[config.mk]
export PLATFORM = ihp-sg13g2
export DESIGN_NAME = hazard_ctrl_flat
export DESIGN_NICKNAME = d
export VERILOG_FILES = /design/src/rtl/hazard_ctrl_if.sv /design/src/rtl/hazard_ctrl.sv /design/src/flat_wrapper.sv
export SDC_FILE = /design/constraint.sdc
export NUM_CORES = 1
export LEC_CHECK = 0
export BUFFER_PORTS_ARGS = -buffer_cell sg13g2_buf_2
export CAP_MARGIN = 20
export CORE_MARGIN = 20
export CORE_UTILIZATION = 51
export CTS_BUF_LIST = sg13g2_buf_2
export CTS_CLUSTER_SIZE = 8
export DETAILED_ROUTE_END_ITERATION = 8
export PLACE_DENSITY = 0.87
export SLEW_MARGIN = 20
export SYNTH_ARGS = -nofsm -noshare
export SYNTH_HDL_FRONTEND = slang
export SYNTH_SLANG_ARGS = --single-unit
export TNS_END_PERCENT = 100
[constraint.sdc]
create_clock -name clk -period 1.6 [get_ports clk]
set_input_delay 0.4 -clock clk [delete_from_list [all_inputs] [get_ports clk]]
set_output_delay 0.4 -clock clk [all_outputs]
set_load 0.02 [all_outputs]
[src/rtl/hazard_ctrl_if.sv]
// -----------------------------------------------------------------------------
// hazard_ctrl_if
//   Bundles the D-stage hazard inputs (register usage, timing, destination and
//   mult/div class produced by the D-stage timing decoder) with the hazard
//   controller's decisions (stall, E-bubble, forwarding selects, md busy).
//
//   master : the pipeline side; drives the D-stage fields and reads the
//            decisions.
//   slave  : the hazard controller; reads the D-stage fields and drives the
//            decisions.
// -----------------------------------------------------------------------------
interface hazard_ctrl_if;
  // D-stage instruction description
  logic       need_rs_D;   // D instruction reads rs
  logic       need_rt_D;   // D instruction reads rt
  logic [2:0] Tuse_rs_D;   // cycles (from D) until rs is consumed
  logic [2:0] Tuse_rt_D;   // cycles (from D) until rt is consumed
  logic [2:0] Tnew_D;      // cycles after entering E until the result is ready
  logic [4:0] rs_D;        // rs index
  logic [4:0] rt_D;        // rt index
  logic [4:0] A3_D;        // destination register, 0 = no write
  logic [1:0] md_kind_D;   // 00 none, 01 mult-class, 10 div-class, 11 none
  logic       md_use_D;    // accesses HI/LO or the md unit

  // Hazard decisions
  logic       stall;       // hold PC and the IF/D register
  logic       bubble_E;    // D->E register loads a NOP
  logic [1:0] fwd_rs_D;    // rs source: 0 RF, 1 E, 2 M, 3 W
  logic [1:0] fwd_rt_D;    // rt source, same encoding
  logic       md_busy;     // md unit still counting

  modport master (
    output need_rs_D, need_rt_D, Tuse_rs_D, Tuse_rt_D, Tnew_D,
           rs_D, rt_D, A3_D, md_kind_D, md_use_D,
    input  stall, bubble_E, fwd_rs_D, fwd_rt_D, md_busy
  );

  modport slave (
    input  need_rs_D, need_rt_D, Tuse_rs_D, Tuse_rt_D, Tnew_D,
           rs_D, rt_D, A3_D, md_kind_D, md_use_D,
    output stall, bubble_E, fwd_rs_D, fwd_rt_D, md_busy
  );
endinterface

[src/rtl/hazard_ctrl.sv]
// -----------------------------------------------------------------------------
// hazard_ctrl
//   Stall / forwarding controller for the 5-stage MIPS pipeline.
//   Tracks the destination register and remaining Tnew of the instructions in
//   E, M and W, checks them against the D-stage instruction's sources and
//   Tuse, and models the mult/div busy window so HI/LO accesses wait.
//
//   Ports
//     clk      : core clock, rising edge
//     reset_n  : asynchronous active-low reset
//     hz       : hazard_ctrl_if.slave - D-stage fields in, decisions out
//
//   All outputs are combinational from registered state plus the D inputs.
// -----------------------------------------------------------------------------
module hazard_ctrl #(
  parameter int MULT_CYC = 5,   // busy cycles loaded when mult/multu/madd enters E
  parameter int DIV_CYC  = 10   // busy cycles loaded when div/divu enters E
) (
  input  logic          clk,
  input  logic          reset_n,
  hazard_ctrl_if.slave  hz
);

  localparam logic [3:0] MULT_LD = 4'(MULT_CYC);
  localparam logic [3:0] DIV_LD  = 4'(DIV_CYC);

  typedef enum logic [1:0] {
    FWD_RF = 2'd0,
    FWD_E  = 2'd1,
    FWD_M  = 2'd2,
    FWD_W  = 2'd3
  } fwd_sel_e;

  typedef enum logic [1:0] {
    MD_NONE = 2'b00,
    MD_MULT = 2'b01,
    MD_DIV  = 2'b10,
    MD_RSVD = 2'b11
  } md_kind_e;

  typedef struct packed {
    fwd_sel_e sel;
    logic     stall;
  } src_res_t;

  // ---------------------------------------------------------------------------
  // Pipeline tracking state
  // ---------------------------------------------------------------------------
  logic [4:0] a3_e_q,   a3_e_d;
  logic [2:0] tnew_e_q, tnew_e_d;
  logic [4:0] a3_m_q,   a3_m_d;
  logic [2:0] tnew_m_q, tnew_m_d;
  logic [4:0] a3_w_q,   a3_w_d;    // W result is always ready: no Tnew kept
  logic [3:0] md_cnt_q, md_cnt_d;

  logic     stall;
  logic     md_stall;
  src_res_t res_rs;
  src_res_t res_rt;

  // Resolve one source operand. The youngest stage holding the register wins
  // even if an older stage also writes it and is already ready: the older
  // value is stale by program order.
  function automatic src_res_t resolve_src(
    input logic       need,
    input logic [4:0] idx,
    input logic [2:0] tuse,
    input logic [4:0] a3_e,
    input logic [2:0] tnew_e,
    input logic [4:0] a3_m,
    input logic [2:0] tnew_m,
    input logic [4:0] a3_w
  );
    src_res_t res;
    res.sel   = FWD_RF;
    res.stall = 1'b0;
    // $0 is hard-wired: never forwarded, never a hazard.
    if (need && (idx != 5'd0)) begin
      if (idx == a3_e) begin
        res.sel   = FWD_E;
        res.stall = (tnew_e > tuse);
      end else if (idx == a3_m) begin
        res.sel   = FWD_M;
        res.stall = (tnew_m > tuse);
      end else if (idx == a3_w) begin
        res.sel   = FWD_W;
        res.stall = 1'b0;
      end
    end
    return res;
  endfunction

  // ---------------------------------------------------------------------------
  // Hazard decision (combinational)
  // ---------------------------------------------------------------------------
  // NOTE: every signal written in always_comb gets a default on entry so no
  // path leaves it unassigned; that is what keeps latches from being inferred.
  always_comb begin
    res_rs   = resolve_src(hz.need_rs_D, hz.rs_D, hz.Tuse_rs_D,
                           a3_e_q, tnew_e_q, a3_m_q, tnew_m_q, a3_w_q);
    res_rt   = resolve_src(hz.need_rt_D, hz.rt_D, hz.Tuse_rt_D,
                           a3_e_q, tnew_e_q, a3_m_q, tnew_m_q, a3_w_q);
    md_stall = hz.md_use_D && (md_cnt_q != 4'd0);
    stall    = res_rs.stall | res_rt.stall | md_stall;
  end

  assign hz.stall    = stall;
  assign hz.bubble_E = stall;
  assign hz.fwd_rs_D = res_rs.sel;
  assign hz.fwd_rt_D = res_rt.sel;
  assign hz.md_busy  = (md_cnt_q != 4'd0);

  // ---------------------------------------------------------------------------
  // Next-state logic
  // ---------------------------------------------------------------------------
  always_comb begin
    // A stalled D instruction does not advance; E receives a NOP instead.
    a3_e_d   = stall ? 5'd0 : hz.A3_D;
    tnew_e_d = stall ? 3'd0 : hz.Tnew_D;

    a3_m_d   = a3_e_q;
    tnew_m_d = (tnew_e_q == 3'd0) ? 3'd0 : tnew_e_q - 3'd1;

    a3_w_d   = a3_m_q;

    // A new md operation entering E reloads the counter even while the
    // previous window is still running; md_kind is meaningless when the
    // instruction is held in D.
    md_cnt_d = md_cnt_q;
    if (!stall && (md_kind_e'(hz.md_kind_D) == MD_MULT)) begin
      md_cnt_d = MULT_LD;
    end else if (!stall && (md_kind_e'(hz.md_kind_D) == MD_DIV)) begin
      md_cnt_d = DIV_LD;
    end else if (md_cnt_q != 4'd0) begin
      md_cnt_d = md_cnt_q - 4'd1;
    end
  end

  // ---------------------------------------------------------------------------
  // State registers
  // ---------------------------------------------------------------------------
  // NOTE: sequential state uses non-blocking assignments so every flop samples
  // the pre-edge value of the others, independent of statement order.
  always_ff @(posedge clk or negedge reset_n) begin
    if (!reset_n) begin
      a3_e_q   <= 5'd0;
      tnew_e_q <= 3'd0;
      a3_m_q   <= 5'd0;
      tnew_m_q <= 3'd0;
      a3_w_q   <= 5'd0;
      md_cnt_q <= 4'd0;
    end else begin
      a3_e_q   <= a3_e_d;
      tnew_e_q <= tnew_e_d;
      a3_m_q   <= a3_m_d;
      tnew_m_q <= tnew_m_d;
      a3_w_q   <= a3_w_d;
      md_cnt_q <= md_cnt_d;
    end
  end

endmodule

[src/flat_wrapper.sv]
// flat-port wrapper written by rule: the top's interface ports become plain ports
module hazard_ctrl_flat 
#(
  parameter int MULT_CYC = 5,                                                      
  parameter int DIV_CYC  = 10                                               
)
  (clk, reset_n, hz_need_rs_D, hz_need_rt_D, hz_Tuse_rs_D, hz_Tuse_rt_D, hz_Tnew_D, hz_rs_D, hz_rt_D, hz_A3_D, hz_md_kind_D, hz_md_use_D, hz_stall, hz_bubble_E, hz_fwd_rs_D, hz_fwd_rt_D, hz_md_busy);
  hazard_ctrl_if hz_i ();
  input  logic clk;
  input  logic reset_n;
  input wire logic [$bits(hz_i.need_rs_D)-1:0] hz_need_rs_D;
  input wire logic [$bits(hz_i.need_rt_D)-1:0] hz_need_rt_D;
  input wire logic [$bits(hz_i.Tuse_rs_D)-1:0] hz_Tuse_rs_D;
  input wire logic [$bits(hz_i.Tuse_rt_D)-1:0] hz_Tuse_rt_D;
  input wire logic [$bits(hz_i.Tnew_D)-1:0] hz_Tnew_D;
  input wire logic [$bits(hz_i.rs_D)-1:0] hz_rs_D;
  input wire logic [$bits(hz_i.rt_D)-1:0] hz_rt_D;
  input wire logic [$bits(hz_i.A3_D)-1:0] hz_A3_D;
  input wire logic [$bits(hz_i.md_kind_D)-1:0] hz_md_kind_D;
  input wire logic [$bits(hz_i.md_use_D)-1:0] hz_md_use_D;
  output wire logic [$bits(hz_i.stall)-1:0] hz_stall;
  output wire logic [$bits(hz_i.bubble_E)-1:0] hz_bubble_E;
  output wire logic [$bits(hz_i.fwd_rs_D)-1:0] hz_fwd_rs_D;
  output wire logic [$bits(hz_i.fwd_rt_D)-1:0] hz_fwd_rt_D;
  output wire logic [$bits(hz_i.md_busy)-1:0] hz_md_busy;
  assign hz_i.need_rs_D = hz_need_rs_D;
  assign hz_i.need_rt_D = hz_need_rt_D;
  assign hz_i.Tuse_rs_D = hz_Tuse_rs_D;
  assign hz_i.Tuse_rt_D = hz_Tuse_rt_D;
  assign hz_i.Tnew_D = hz_Tnew_D;
  assign hz_i.rs_D = hz_rs_D;
  assign hz_i.rt_D = hz_rt_D;
  assign hz_i.A3_D = hz_A3_D;
  assign hz_i.md_kind_D = hz_md_kind_D;
  assign hz_i.md_use_D = hz_md_use_D;
  assign hz_stall = hz_i.stall;
  assign hz_bubble_E = hz_i.bubble_E;
  assign hz_fwd_rs_D = hz_i.fwd_rs_D;
  assign hz_fwd_rt_D = hz_i.fwd_rt_D;
  assign hz_md_busy = hz_i.md_busy;
  hazard_ctrl #(.MULT_CYC(MULT_CYC), .DIV_CYC(DIV_CYC)) u_core (.clk(clk), .reset_n(reset_n), .hz(hz_i));
endmodule
Word level (Yosys, flattened, before mapping):

Cells that the tools add are included.

* input bits: 31
* output and inout port bits: 7
* register bits: 25
* logic and storage cells: 47

* reduce and logical (&&, ||, !) cells: 11
* equality and inequality tests: 8
* add/sub/neg operators: 2
* muxes and demuxes: 14
* magnitude comparators: 4
* bitwise gates (word level): 2

Operator list (count)
* == test 5 bit: 6
* two-way mux 3 bit: 10
* greater-than comparator 3 bit: 4
* two-way mux 4 bit: 3
* nonzero test 5 bit: 2
* logical AND 1 bit: 5
* two-way mux 5 bit: 1
* nonzero test 4 bit: 1
* subtractor 4 x 1 -> 4 bit, second input constant: 1
* logical NOT 3 bit: 1
* nonzero test 3 bit: 1
* subtractor 3 x 1 -> 3 bit, second input constant: 1
* == test 2 x 1 -> 1 bit, second input constant: 1
* == test 2 bit, second input constant: 1
* bitwise OR 1 bit: 2
* logical NOT 1 bit: 1

Depth between registers and ports, before layout:

Gate-level depths: netlist of the first run.

* depth in word-level cells: 11
* depth in mapped cells: 8
* mapped depth without buffers: 6

Worst setup path after synthesis of the first run:

Ideal clock, no wire load.

* path type: in2out
* from: input hz_rs_D[3]
* to: output hz_stall
* slack: -232 ps
* path buffers: 1
* data arrival time: 1432 ps
* cell stages on the path: 7
* data required time: 1200 ps
* cells stage by stage: nor4_1 a21oi_1 and4_1 a21o_1 nor4_2 inv_1 buf_1

* cells in the longest elaborated chain, start to end: 6
* elaborated cells on any way between the ends: 9

RTL lines
* start: declaration: RTL line flat_wrapper.sv:16 `input wire logic [$bits(hz_i.rs_D)-1:0] hz_rs_D;`
* == test 5 bit: RTL line hazard_ctrl.sv:82 `end else if (idx == a3_m) begin`
* two-way mux 3 bit: RTL line hazard_ctrl.sv:82
* two-way mux 3 bit: RTL line hazard_ctrl.sv:79 `if (idx == a3_e) begin`
* two-way mux 3 bit *: RTL line hazard_ctrl.sv:78 `if (need && (idx != 5'd0)) begin`
* bitwise OR 1 bit * (2 in a row): RTL line hazard_ctrl.sv:104 `stall = res_rs.stall | res_rt.stall | md_stall;`
* end: declaration: RTL line flat_wrapper.sv:21 `output wire logic [$bits(hz_i.stall)-1:0] hz_stall;`

Every way passes the cells marked *; elsewhere a longest branch is shown, timed or not.

Worst setup path after layout of the first run:

* from: input hz_rs_D[1]
* to: output hz_stall

The elaborated chain is that of the path after synthesis.

==> results of run 1 <==
[path summary, 6_finish.rpt]
path / slack (ns) / end / from
hold / removal: 0.24 / u_core.a3_m_q[3]$_DFF_PN0_ / u_core.a3_e_q[3]$_DFF_PN0_
hold reg to reg: 0.24 / u_core.a3_m_q[3]$_DFF_PN0_ / u_core.a3_e_q[3]$_DFF_PN0_
min in group asynchronous: 0.41 / u_core.tnew_e_q[1]$_DFF_PN0_ / reset_n
setup reg to reg: 0.10 / u_core.a3_e_q[0]$_DFF_PN0_ / u_core.a3_e_q[1]$_DFF_PN0_
setup / recovery: -0.27 / hz_stall / hz_rs_D[1]
max in group asynchronous: 0.89 / u_core.md_cnt_q[2]$_DFFE_PN0P_ / reset_n
[power groups by stage]
stage	Sequential [mW]	Clock [mW]	Combinational (mW)
after floorplan	1.05	0	0.258
after global placement	1.06	0	0.366
after detailed placement	1.07	0	0.379
after CTS	1.06	0.213	0.420
after global routing	1.07	0.232	0.519
final	1.07	0.204	0.481
[sequential cells by signal, indices dropped and copies added (netlist names)]
name and flops:
u_core.a3_m_q 5, u_core.a3_e_q 5, u_core.tnew_e_q 3, u_core.tnew_m_q 3, u_core.a3_w_q 5, u_core.md_cnt_q 4
[layer usage]
metal / wire length (um) / vias up / GRT usage [%]
Metal1: - / 785 / -
Metal2: 3837 / 763 / 19.16
Metal5: 0 / - / 0
Metal3: 2965 / 97 / 11.13
Metal4: 814 / 0 / 0.9882
[synth_stat cells (all sizes together)]
cell type   n  area share [%]
a221oi      3             1.6
nor4        7             4.0
nor2       11             2.9
o21ai      10             3.3
or2         3            0.99
nor2b       3            0.99
nand3b      3             1.4
xor2       12             6.3
inv        13             2.6
nand4       2            0.79
and2        9             3.0
dfrbpq     25              44
a22oi       1            0.39
nor3        8             2.9
xnor2      18             9.5
or4         3             1.6
nand2       3            0.79
and4        2             1.1
a21o        3             1.4
a21oi      14             4.6
buf         2            0.53
nand3       6             2.0
nand2b      9             3.0
[layout by cell type, fill, tap and decap left out, types with 5 or more instances in the layout]
cell type / count
sg13g2_nor3_2: 5
sg13g2_nand3_1: 6
sg13g2_buf_2: 37
sg13g2_xor2_1: 12
sg13g2_and2_1: 9
sg13g2_dfrbpq_1: 18
sg13g2_buf_1: 37
sg13g2_buf_8: 6
sg13g2_buf_16: 7
sg13g2_a21oi_1: 11
sg13g2_inv_1: 15
sg13g2_o21ai_1: 10
sg13g2_nand2b_1: 9
sg13g2_xnor2_1: 18
sg13g2_dfrbpq_2: 7
sg13g2_nor2_1: 10
[worst register-to-register path: stages, from the launching register on]
cell,delay (ns)
sg13g2_dfrbpq_2,0.23
sg13g2_xnor2_1,0.13
sg13g2_nand3_1,0.18
sg13g2_o21ai_1,0.23
sg13g2_nor3_2,0.10
sg13g2_nor4_2,0.19
sg13g2_buf_1,0.20
sg13g2_and2_1,0.13
[stage by stage]
| step | cell area (um2) | std cells | power, mW | util [%] |
|---|---|---|---|---|
| 3_5_place_dp | 3371 | 243 | 1.449 | 67.91 |
| 2_1_floorplan | 2787 | 170 | 1.307 | - |
| 6_report | 3899 | 258 | 1.750 | 78.55 |
| 3_3_place_gp | 3371 | 243 | 1.428 | 67.91 |
| 4_1_cts | 3647 | 254 | 1.690 | 73.46 |
| 5_1_grt | 3899 | 258 | 1.823 | 78.55 |
[cell families (layout without fill, tap and decap cells)]
kind of cell	after synthesis	after routing	share of synthesized area, %
buffers and inverters	15	103	3.098
AOI/OAI and AO/OA	31	31	11.27
DFF	25	25	44.50
and+or+nand+nor	69	69	25.31
xor gates and xnor gates	30	30	15.82
[final cells by class]
class / instances / area, um2 / share of cell area [%]
multi-input cells: 130 / 1510 / 38.72
flip-flops and latches: 25 / 1237 / 31.74
repair buffers: 82 / 1018 / 26.11
inverters: 13 / 72.58 / 1.861
clock buffers: 5 / 45.36 / 1.163
clock inverters: 3 / 16.33 / 0.4188
[timing repair]
action	4_1_cts	5_1_grt
resized for setup	20	26
pin swaps	12	16
setup buffers	5	7
setup endpoints to repair	6	6
gates cloned	0	0
hold endpoints to repair	0	0
==> summary.json, run 1 <==
{
  "clocking": {
    "insertion_delay_ns": 0.21,
    "cts_sinks": 25,
    "cts_buffers": 5,
    "tritoncts": "done",
    "cts_hold_buffers": 0,
    "htreeDepth": 2,
    "cts.root.buffer_cell": "sg13g2_buf_2",
    "clock_path_buffers": 2,
    "path_clk_slew_ns": 0.08
  },
  "synth": {
    "seq_cells_post_synth": 25,
    "synthesis.instances": 170,
    "synth_area_per_cell_um2": 16.19,
    "synth_seq_area_share_pct": 44.50,
    "synthesis.nets": 201,
    "synth.distinct_cells": 26,
    "synth.yosys.warnings": 1,
    "synth_area_um2": 2752
  },
  "power": {
    "sw_frac_of_total_pct": 25.49,
    "leakagePower_nw": 101.4,
    "irDropWorstVdd_mv": 3.667,
    "clock_power_share_pct": 11.6,
    "share_comb_of_total_power_pct": 27.5,
    "internal_power_mw": 1.304,
    "netSwitchingPower_mw": 0.4461,
    "power_density_nw_per_um2": 448.9,
    "power.share.sequential_pct": 60.9
  },
  "worst_setup_path": {
    "critical_path.cell_chain": "buf_8 > xnor2_1 > nand3_1 > o21ai_1 > nor3_2 > nor4_2 > inv_2 > buf_8",
    "setup.worst_path.end_class": "output pin",
    "top_delay_family_on_crit_path": "simple AND/OR/NAND/NOR gates",
    "cp_max_fo": 4,
    "critPathKind": "in2out",
    "critical-path-top-cell-by-count": "sg13g2_buf_8",
    "critical_path_arrival_ns": 1.47,
    "critical_path.max_stage_delay_ns": 0.23,
    "startpoint_class": "input port",
    "required_ns": 1.20,
    "worstRegToRegCells": 7,
    "cp_num_cells": 8,
    "cp.buffers_inverters": 3,
    "slowest_cell_on_the_critical_path": "sg13g2_o21ai_1"
  },
  "timing": {
    "slew_headroom_pct": 90.89,
    "fanout_violations": 0,
    "finalHoldViolCount": 0,
    "final_count_of_negative_setup_slack_endpoints": 6,
    "worstMarginPinSlew_ns": 0.2285,
    "whs_ns": 0.2375,
    "period_needed_ns": 1.870,
    "grt_setup_unrepaired": "true",
    "postLayoutSetupSlackWorst_ns": -0.2704,
    "final_max_slew_viol_count": 0,
    "fin_skew_ns": 0.008927,
    "period_share_pct": 116.9,
    "finalSetupTns_ns": -0.9244,
    "achievable-frequency_mhz": 534.6
  },
  "die": {
    "floorplan.die.height_um": 113.5,
    "num_io_pins": 38,
    "floorplan.initialDensity_pct": 55.45,
    "core_area_um2": 4964,
    "tapcell.inserted": 0,
    "fp.dieArea_um2": 12870,
    "fp-row-count": 18,
    "fp.dieW_um": 113.5
  },
  "run_status": {
    "status": "finished with violations",
    "failed_checks": "negative setup slack"
  },
  "drt": {
    "routed_via_count": 1645,
    "first_iter_violations": 185,
    "postRouteWirelength_mm": 7.617,
    "route.antenna.remaining_nets": 0,
    "via_per_inst": 6.376,
    "routedWlPerCell_um": 29.52,
    "total_iterations_of_the_first_detailed_routing_run": 4,
    "drcViolationCount": 0
  },
  "final_layout": {
    "syn2layout_area_growth_pct": 41.66,
    "finalNetCount": 288,
    "final.fill_count": 192,
    "drive_gt1_share_pct": 28.68,
    "number_of_antenna_diodes": 0
  },
  "placed_design": {
    "gp_congestion": 0.5402,
    "pre_cts_slack_ns": -0.1587,
    "post-dp-hpwl_mm": 4.889,
    "portBuffers": 37
  },
  "job": {
    "cap_violations": 0
  },
  "global_routing": {
    "number_of_global_route_vias_before_repair": 1511,
    "grt_first_pass_wirelength_mm": 10.28,
    "grt_util_all_layers_pct": 7.533,
    "largest_net_degree_at_the_start_of_global_routing": 9,
    "grt_overflow": 0,
    "initial_antenna_violation_count": 0
  },
  "min_path": {
    "hold_path_depth": 0,
    "min_path_type": "reg2reg"
  }
}
No activity file was read; power rests on OpenSTA's default activity.
==> run 2: changes to the inputs <==
--- a/config.mk
+++ b/config.mk
@@ -7,13 +7,16 @@
 export LEC_CHECK = 0
 export BUFFER_PORTS_ARGS = -buffer_cell sg13g2_buf_2
 export CAP_MARGIN = 20
+export CELL_PAD_IN_SITES_DETAIL_PLACEMENT = 0
+export CELL_PAD_IN_SITES_GLOBAL_PLACEMENT = 2
+export CORE_ASPECT_RATIO = 0.7
 export CORE_MARGIN = 20
-export CORE_UTILIZATION = 51
+export CORE_UTILIZATION = 33
 export CTS_BUF_LIST = sg13g2_buf_2
 export CTS_CLUSTER_SIZE = 8
 export DETAILED_ROUTE_END_ITERATION = 8
+export MAX_ROUTING_LAYER = Metal4
 export PLACE_DENSITY = 0.87
-export SLEW_MARGIN = 20
 export SYNTH_ARGS = -nofsm -noshare
 export SYNTH_HDL_FRONTEND = slang
 export SYNTH_SLANG_ARGS = --single-unit
==> summary.json, run 2 (same netlist as run 1, synthesis figures left out) <==
{
  "run_status": {
    "status": "finished with violations",
    "failed_checks": "negative setup slack"
  },
  "drt": {
    "first_iter_violations": 64,
    "total_iterations_of_the_first_detailed_routing_run": 4,
    "via_per_inst": 5.324,
    "routedWlPerCell_um": 22.78,
    "drcViolationCount": 0,
    "routed_via_count": 1363,
    "postRouteWirelength_mm": 5.831,
    "route.antenna.remaining_nets": 0
  },
  "power": {
    "power_density_nw_per_um2": 454.0,
    "irDropWorstVdd_mv": 4.633,
    "design_power_total_mw": 1.679,
    "leakagePower_nw": 275.5
  },
  "clocking": {
    "cts_hold_buffers": 0,
    "cts.root.buffer_cell": "sg13g2_buf_2",
    "insertion_delay_ns": 0.21,
    "tritoncts": "done",
    "cts_buffers": 5,
    "cts_sinks": 25,
    "htreeDepth": 2,
    "path_clk_slew_ns": 0.07,
    "clock_path_buffers": 2
  },
  "global_routing": {
    "grt_util_all_layers_pct": 6.616,
    "largest_net_degree_at_the_start_of_global_routing": 9,
    "grt_first_pass_wirelength_mm": 9.057,
    "grt_overflow": 0,
    "initial_antenna_violation_count": 0,
    "number_of_global_route_vias_before_repair": 1461
  },
  "worst_setup_path": {
    "reg2reg_setup_slack_ns": 0.21,
    "required_ns": 1.20,
    "startpoint_class": "input port",
    "top_delay_family_on_crit_path": "simple AND/OR/NAND/NOR gates",
    "cp.buffers_inverters": 3,
    "setup.worst_path.end_class": "output pin",
    "critical_path.cell_chain": "buf_8 > xnor2_1 > nand4_1 > o21ai_1 > nor4_2 > nor4_2 > inv_2 > buf_8",
    "critical_path_arrival_ns": 1.37,
    "cp_max_fo": 4,
    "critical_path.max_stage_delay_ns": 0.19,
    "critPathKind": "in2out",
    "slowest_cell_on_the_critical_path": "sg13g2_o21ai_1"
  },
  "timing": {
    "postLayoutSetupSlackWorst_ns": -0.1652,
    "finalSetupTns_ns": -0.4229,
    "final_max_slew_viol_count": 0,
    "period_needed_ns": 1.765,
    "fin_skew_ns": 0.005457,
    "slew_headroom_pct": 90.86,
    "worstMarginPinSlew_ns": 0.2293,
    "fanout_violations": 0,
    "period_share_pct": 110.3,
    "final_count_of_negative_setup_slack_endpoints": 4,
    "grt_setup_unrepaired": "true",
    "finalHoldViolCount": 0,
    "achievable-frequency_mhz": 566.5
  },
  "final_layout": {
    "drive_gt1_share_pct": 25.00,
    "layout_common_cells": "sg13g2_buf_1, sg13g2_buf_2, sg13g2_dfrbpq_1",
    "final-seq-area_um2": 1232,
    "multi_input_comb_area_um2": 1488,
    "layout_commonest_cell": "sg13g2_buf_1",
    "final.fill_count": 490,
    "number_of_antenna_diodes": 0,
    "syn2layout_area_growth_pct": 34.41,
    "finalNetCount": 286,
    "top_regs": "u_core.a3_e_q (5), u_core.a3_m_q (5), u_core.a3_w_q (5)"
  },
  "die": {
    "num_io_pins": 38,
    "floorplan.initialDensity_pct": 35.17,
    "fp.dieArea_um2": 17360,
    "floorplan.die.height_um": 116.4,
    "core_area_um2": 7826,
    "fp.dieW_um": 149.2,
    "tapcell.inserted": 0,
    "fp-row-count": 19
  },
  "placed_design": {
    "portBuffers": 37,
    "gp_congestion": 0.6305,
    "post-dp-hpwl_mm": 4.969,
    "pre_cts_slack_ns": -0.1840
  },
  "job": {
    "cap_violations": 0
  },
  "min_path": {
    "min_path_type": "reg2reg"
  }
}
[run 2: cell count changes in the layout (fill, tap and decap cells not counted), moves of 2 or more]
cell             change
sg13g2_buf_16        -5
sg13g2_dfrbpq_1      +3
sg13g2_dfrbpq_2      -3
sg13g2_buf_8         +2
sg13g2_nor3_1        +2
sg13g2_nor3_2        -2
[run 2: stage by stage]
| step | util (%) | instances | cell area (um2) | hold slack, ns |
|---|---|---|---|---|
| after global routing | 47.28 | 256 | 3700 | 0.2516 |
| after global placement | 43.15 | 244 | 3377 | 0.2423 |
| after CTS | 47.02 | 255 | 3680 | 0.2552 |
| after detailed placement | 43.15 | 244 | 3377 | 0.2418 |
| final | 47.28 | 256 | 3700 | 0.2441 |
| after floorplan | - | 170 | 2787 | 0.2176 |
[run 2: metal layers]
layer	vias to the layer above	GRT usage (%)	wire length [um]
Metal2	573	10.43	2861
Metal4	0	0	58
Metal5	-	-	0
Metal1	776	-	-
Metal3	14	8.811	2911
[run 2: power by group]
part / total [mW] / internal (mW) / switching (mW)
Clock: 0.202 / 0.0686 / 0.134
Combinational: 0.425 / 0.222 / 0.203
Sequential: 1.05 / 0.987 / 0.0656
[run 2: final cells by class]
cell class,count,area share (%)
multi-input combinational,130,40.22
sequential,25,33.30
timing repair buffer,80,22.85
inverter,13,1.962
clock buffer,5,1.226
clock inverter,3,0.4414
[run 2: final timing paths]
check,from,end,depth (start not counted)
max in group asynchronous,reset_n,u_core.tnew_m_q[2]$_DFF_PN0_,2
worst max-delay path,hz_rt_D[1],hz_bubble_E,8
worst min-delay path,u_core.a3_e_q[4]$_DFF_PN0_,u_core.a3_m_q[4]$_DFF_PN0_,0
worst max register to register,u_core.a3_e_q[1]$_DFF_PN0_,u_core.a3_e_q[3]$_DFF_PN0_,7
min in group asynchronous,reset_n,u_core.a3_m_q[1]$_DFF_PN0_,1
worst min register to register,u_core.a3_e_q[4]$_DFF_PN0_,u_core.a3_m_q[4]$_DFF_PN0_,0
[run 2: timing repair]
action                     CTS  global route
hold endpoints to repair     0             0
setup buffers                4             2
pin swaps                   12             6
resized for setup           23             2
setup endpoints to repair    6             6
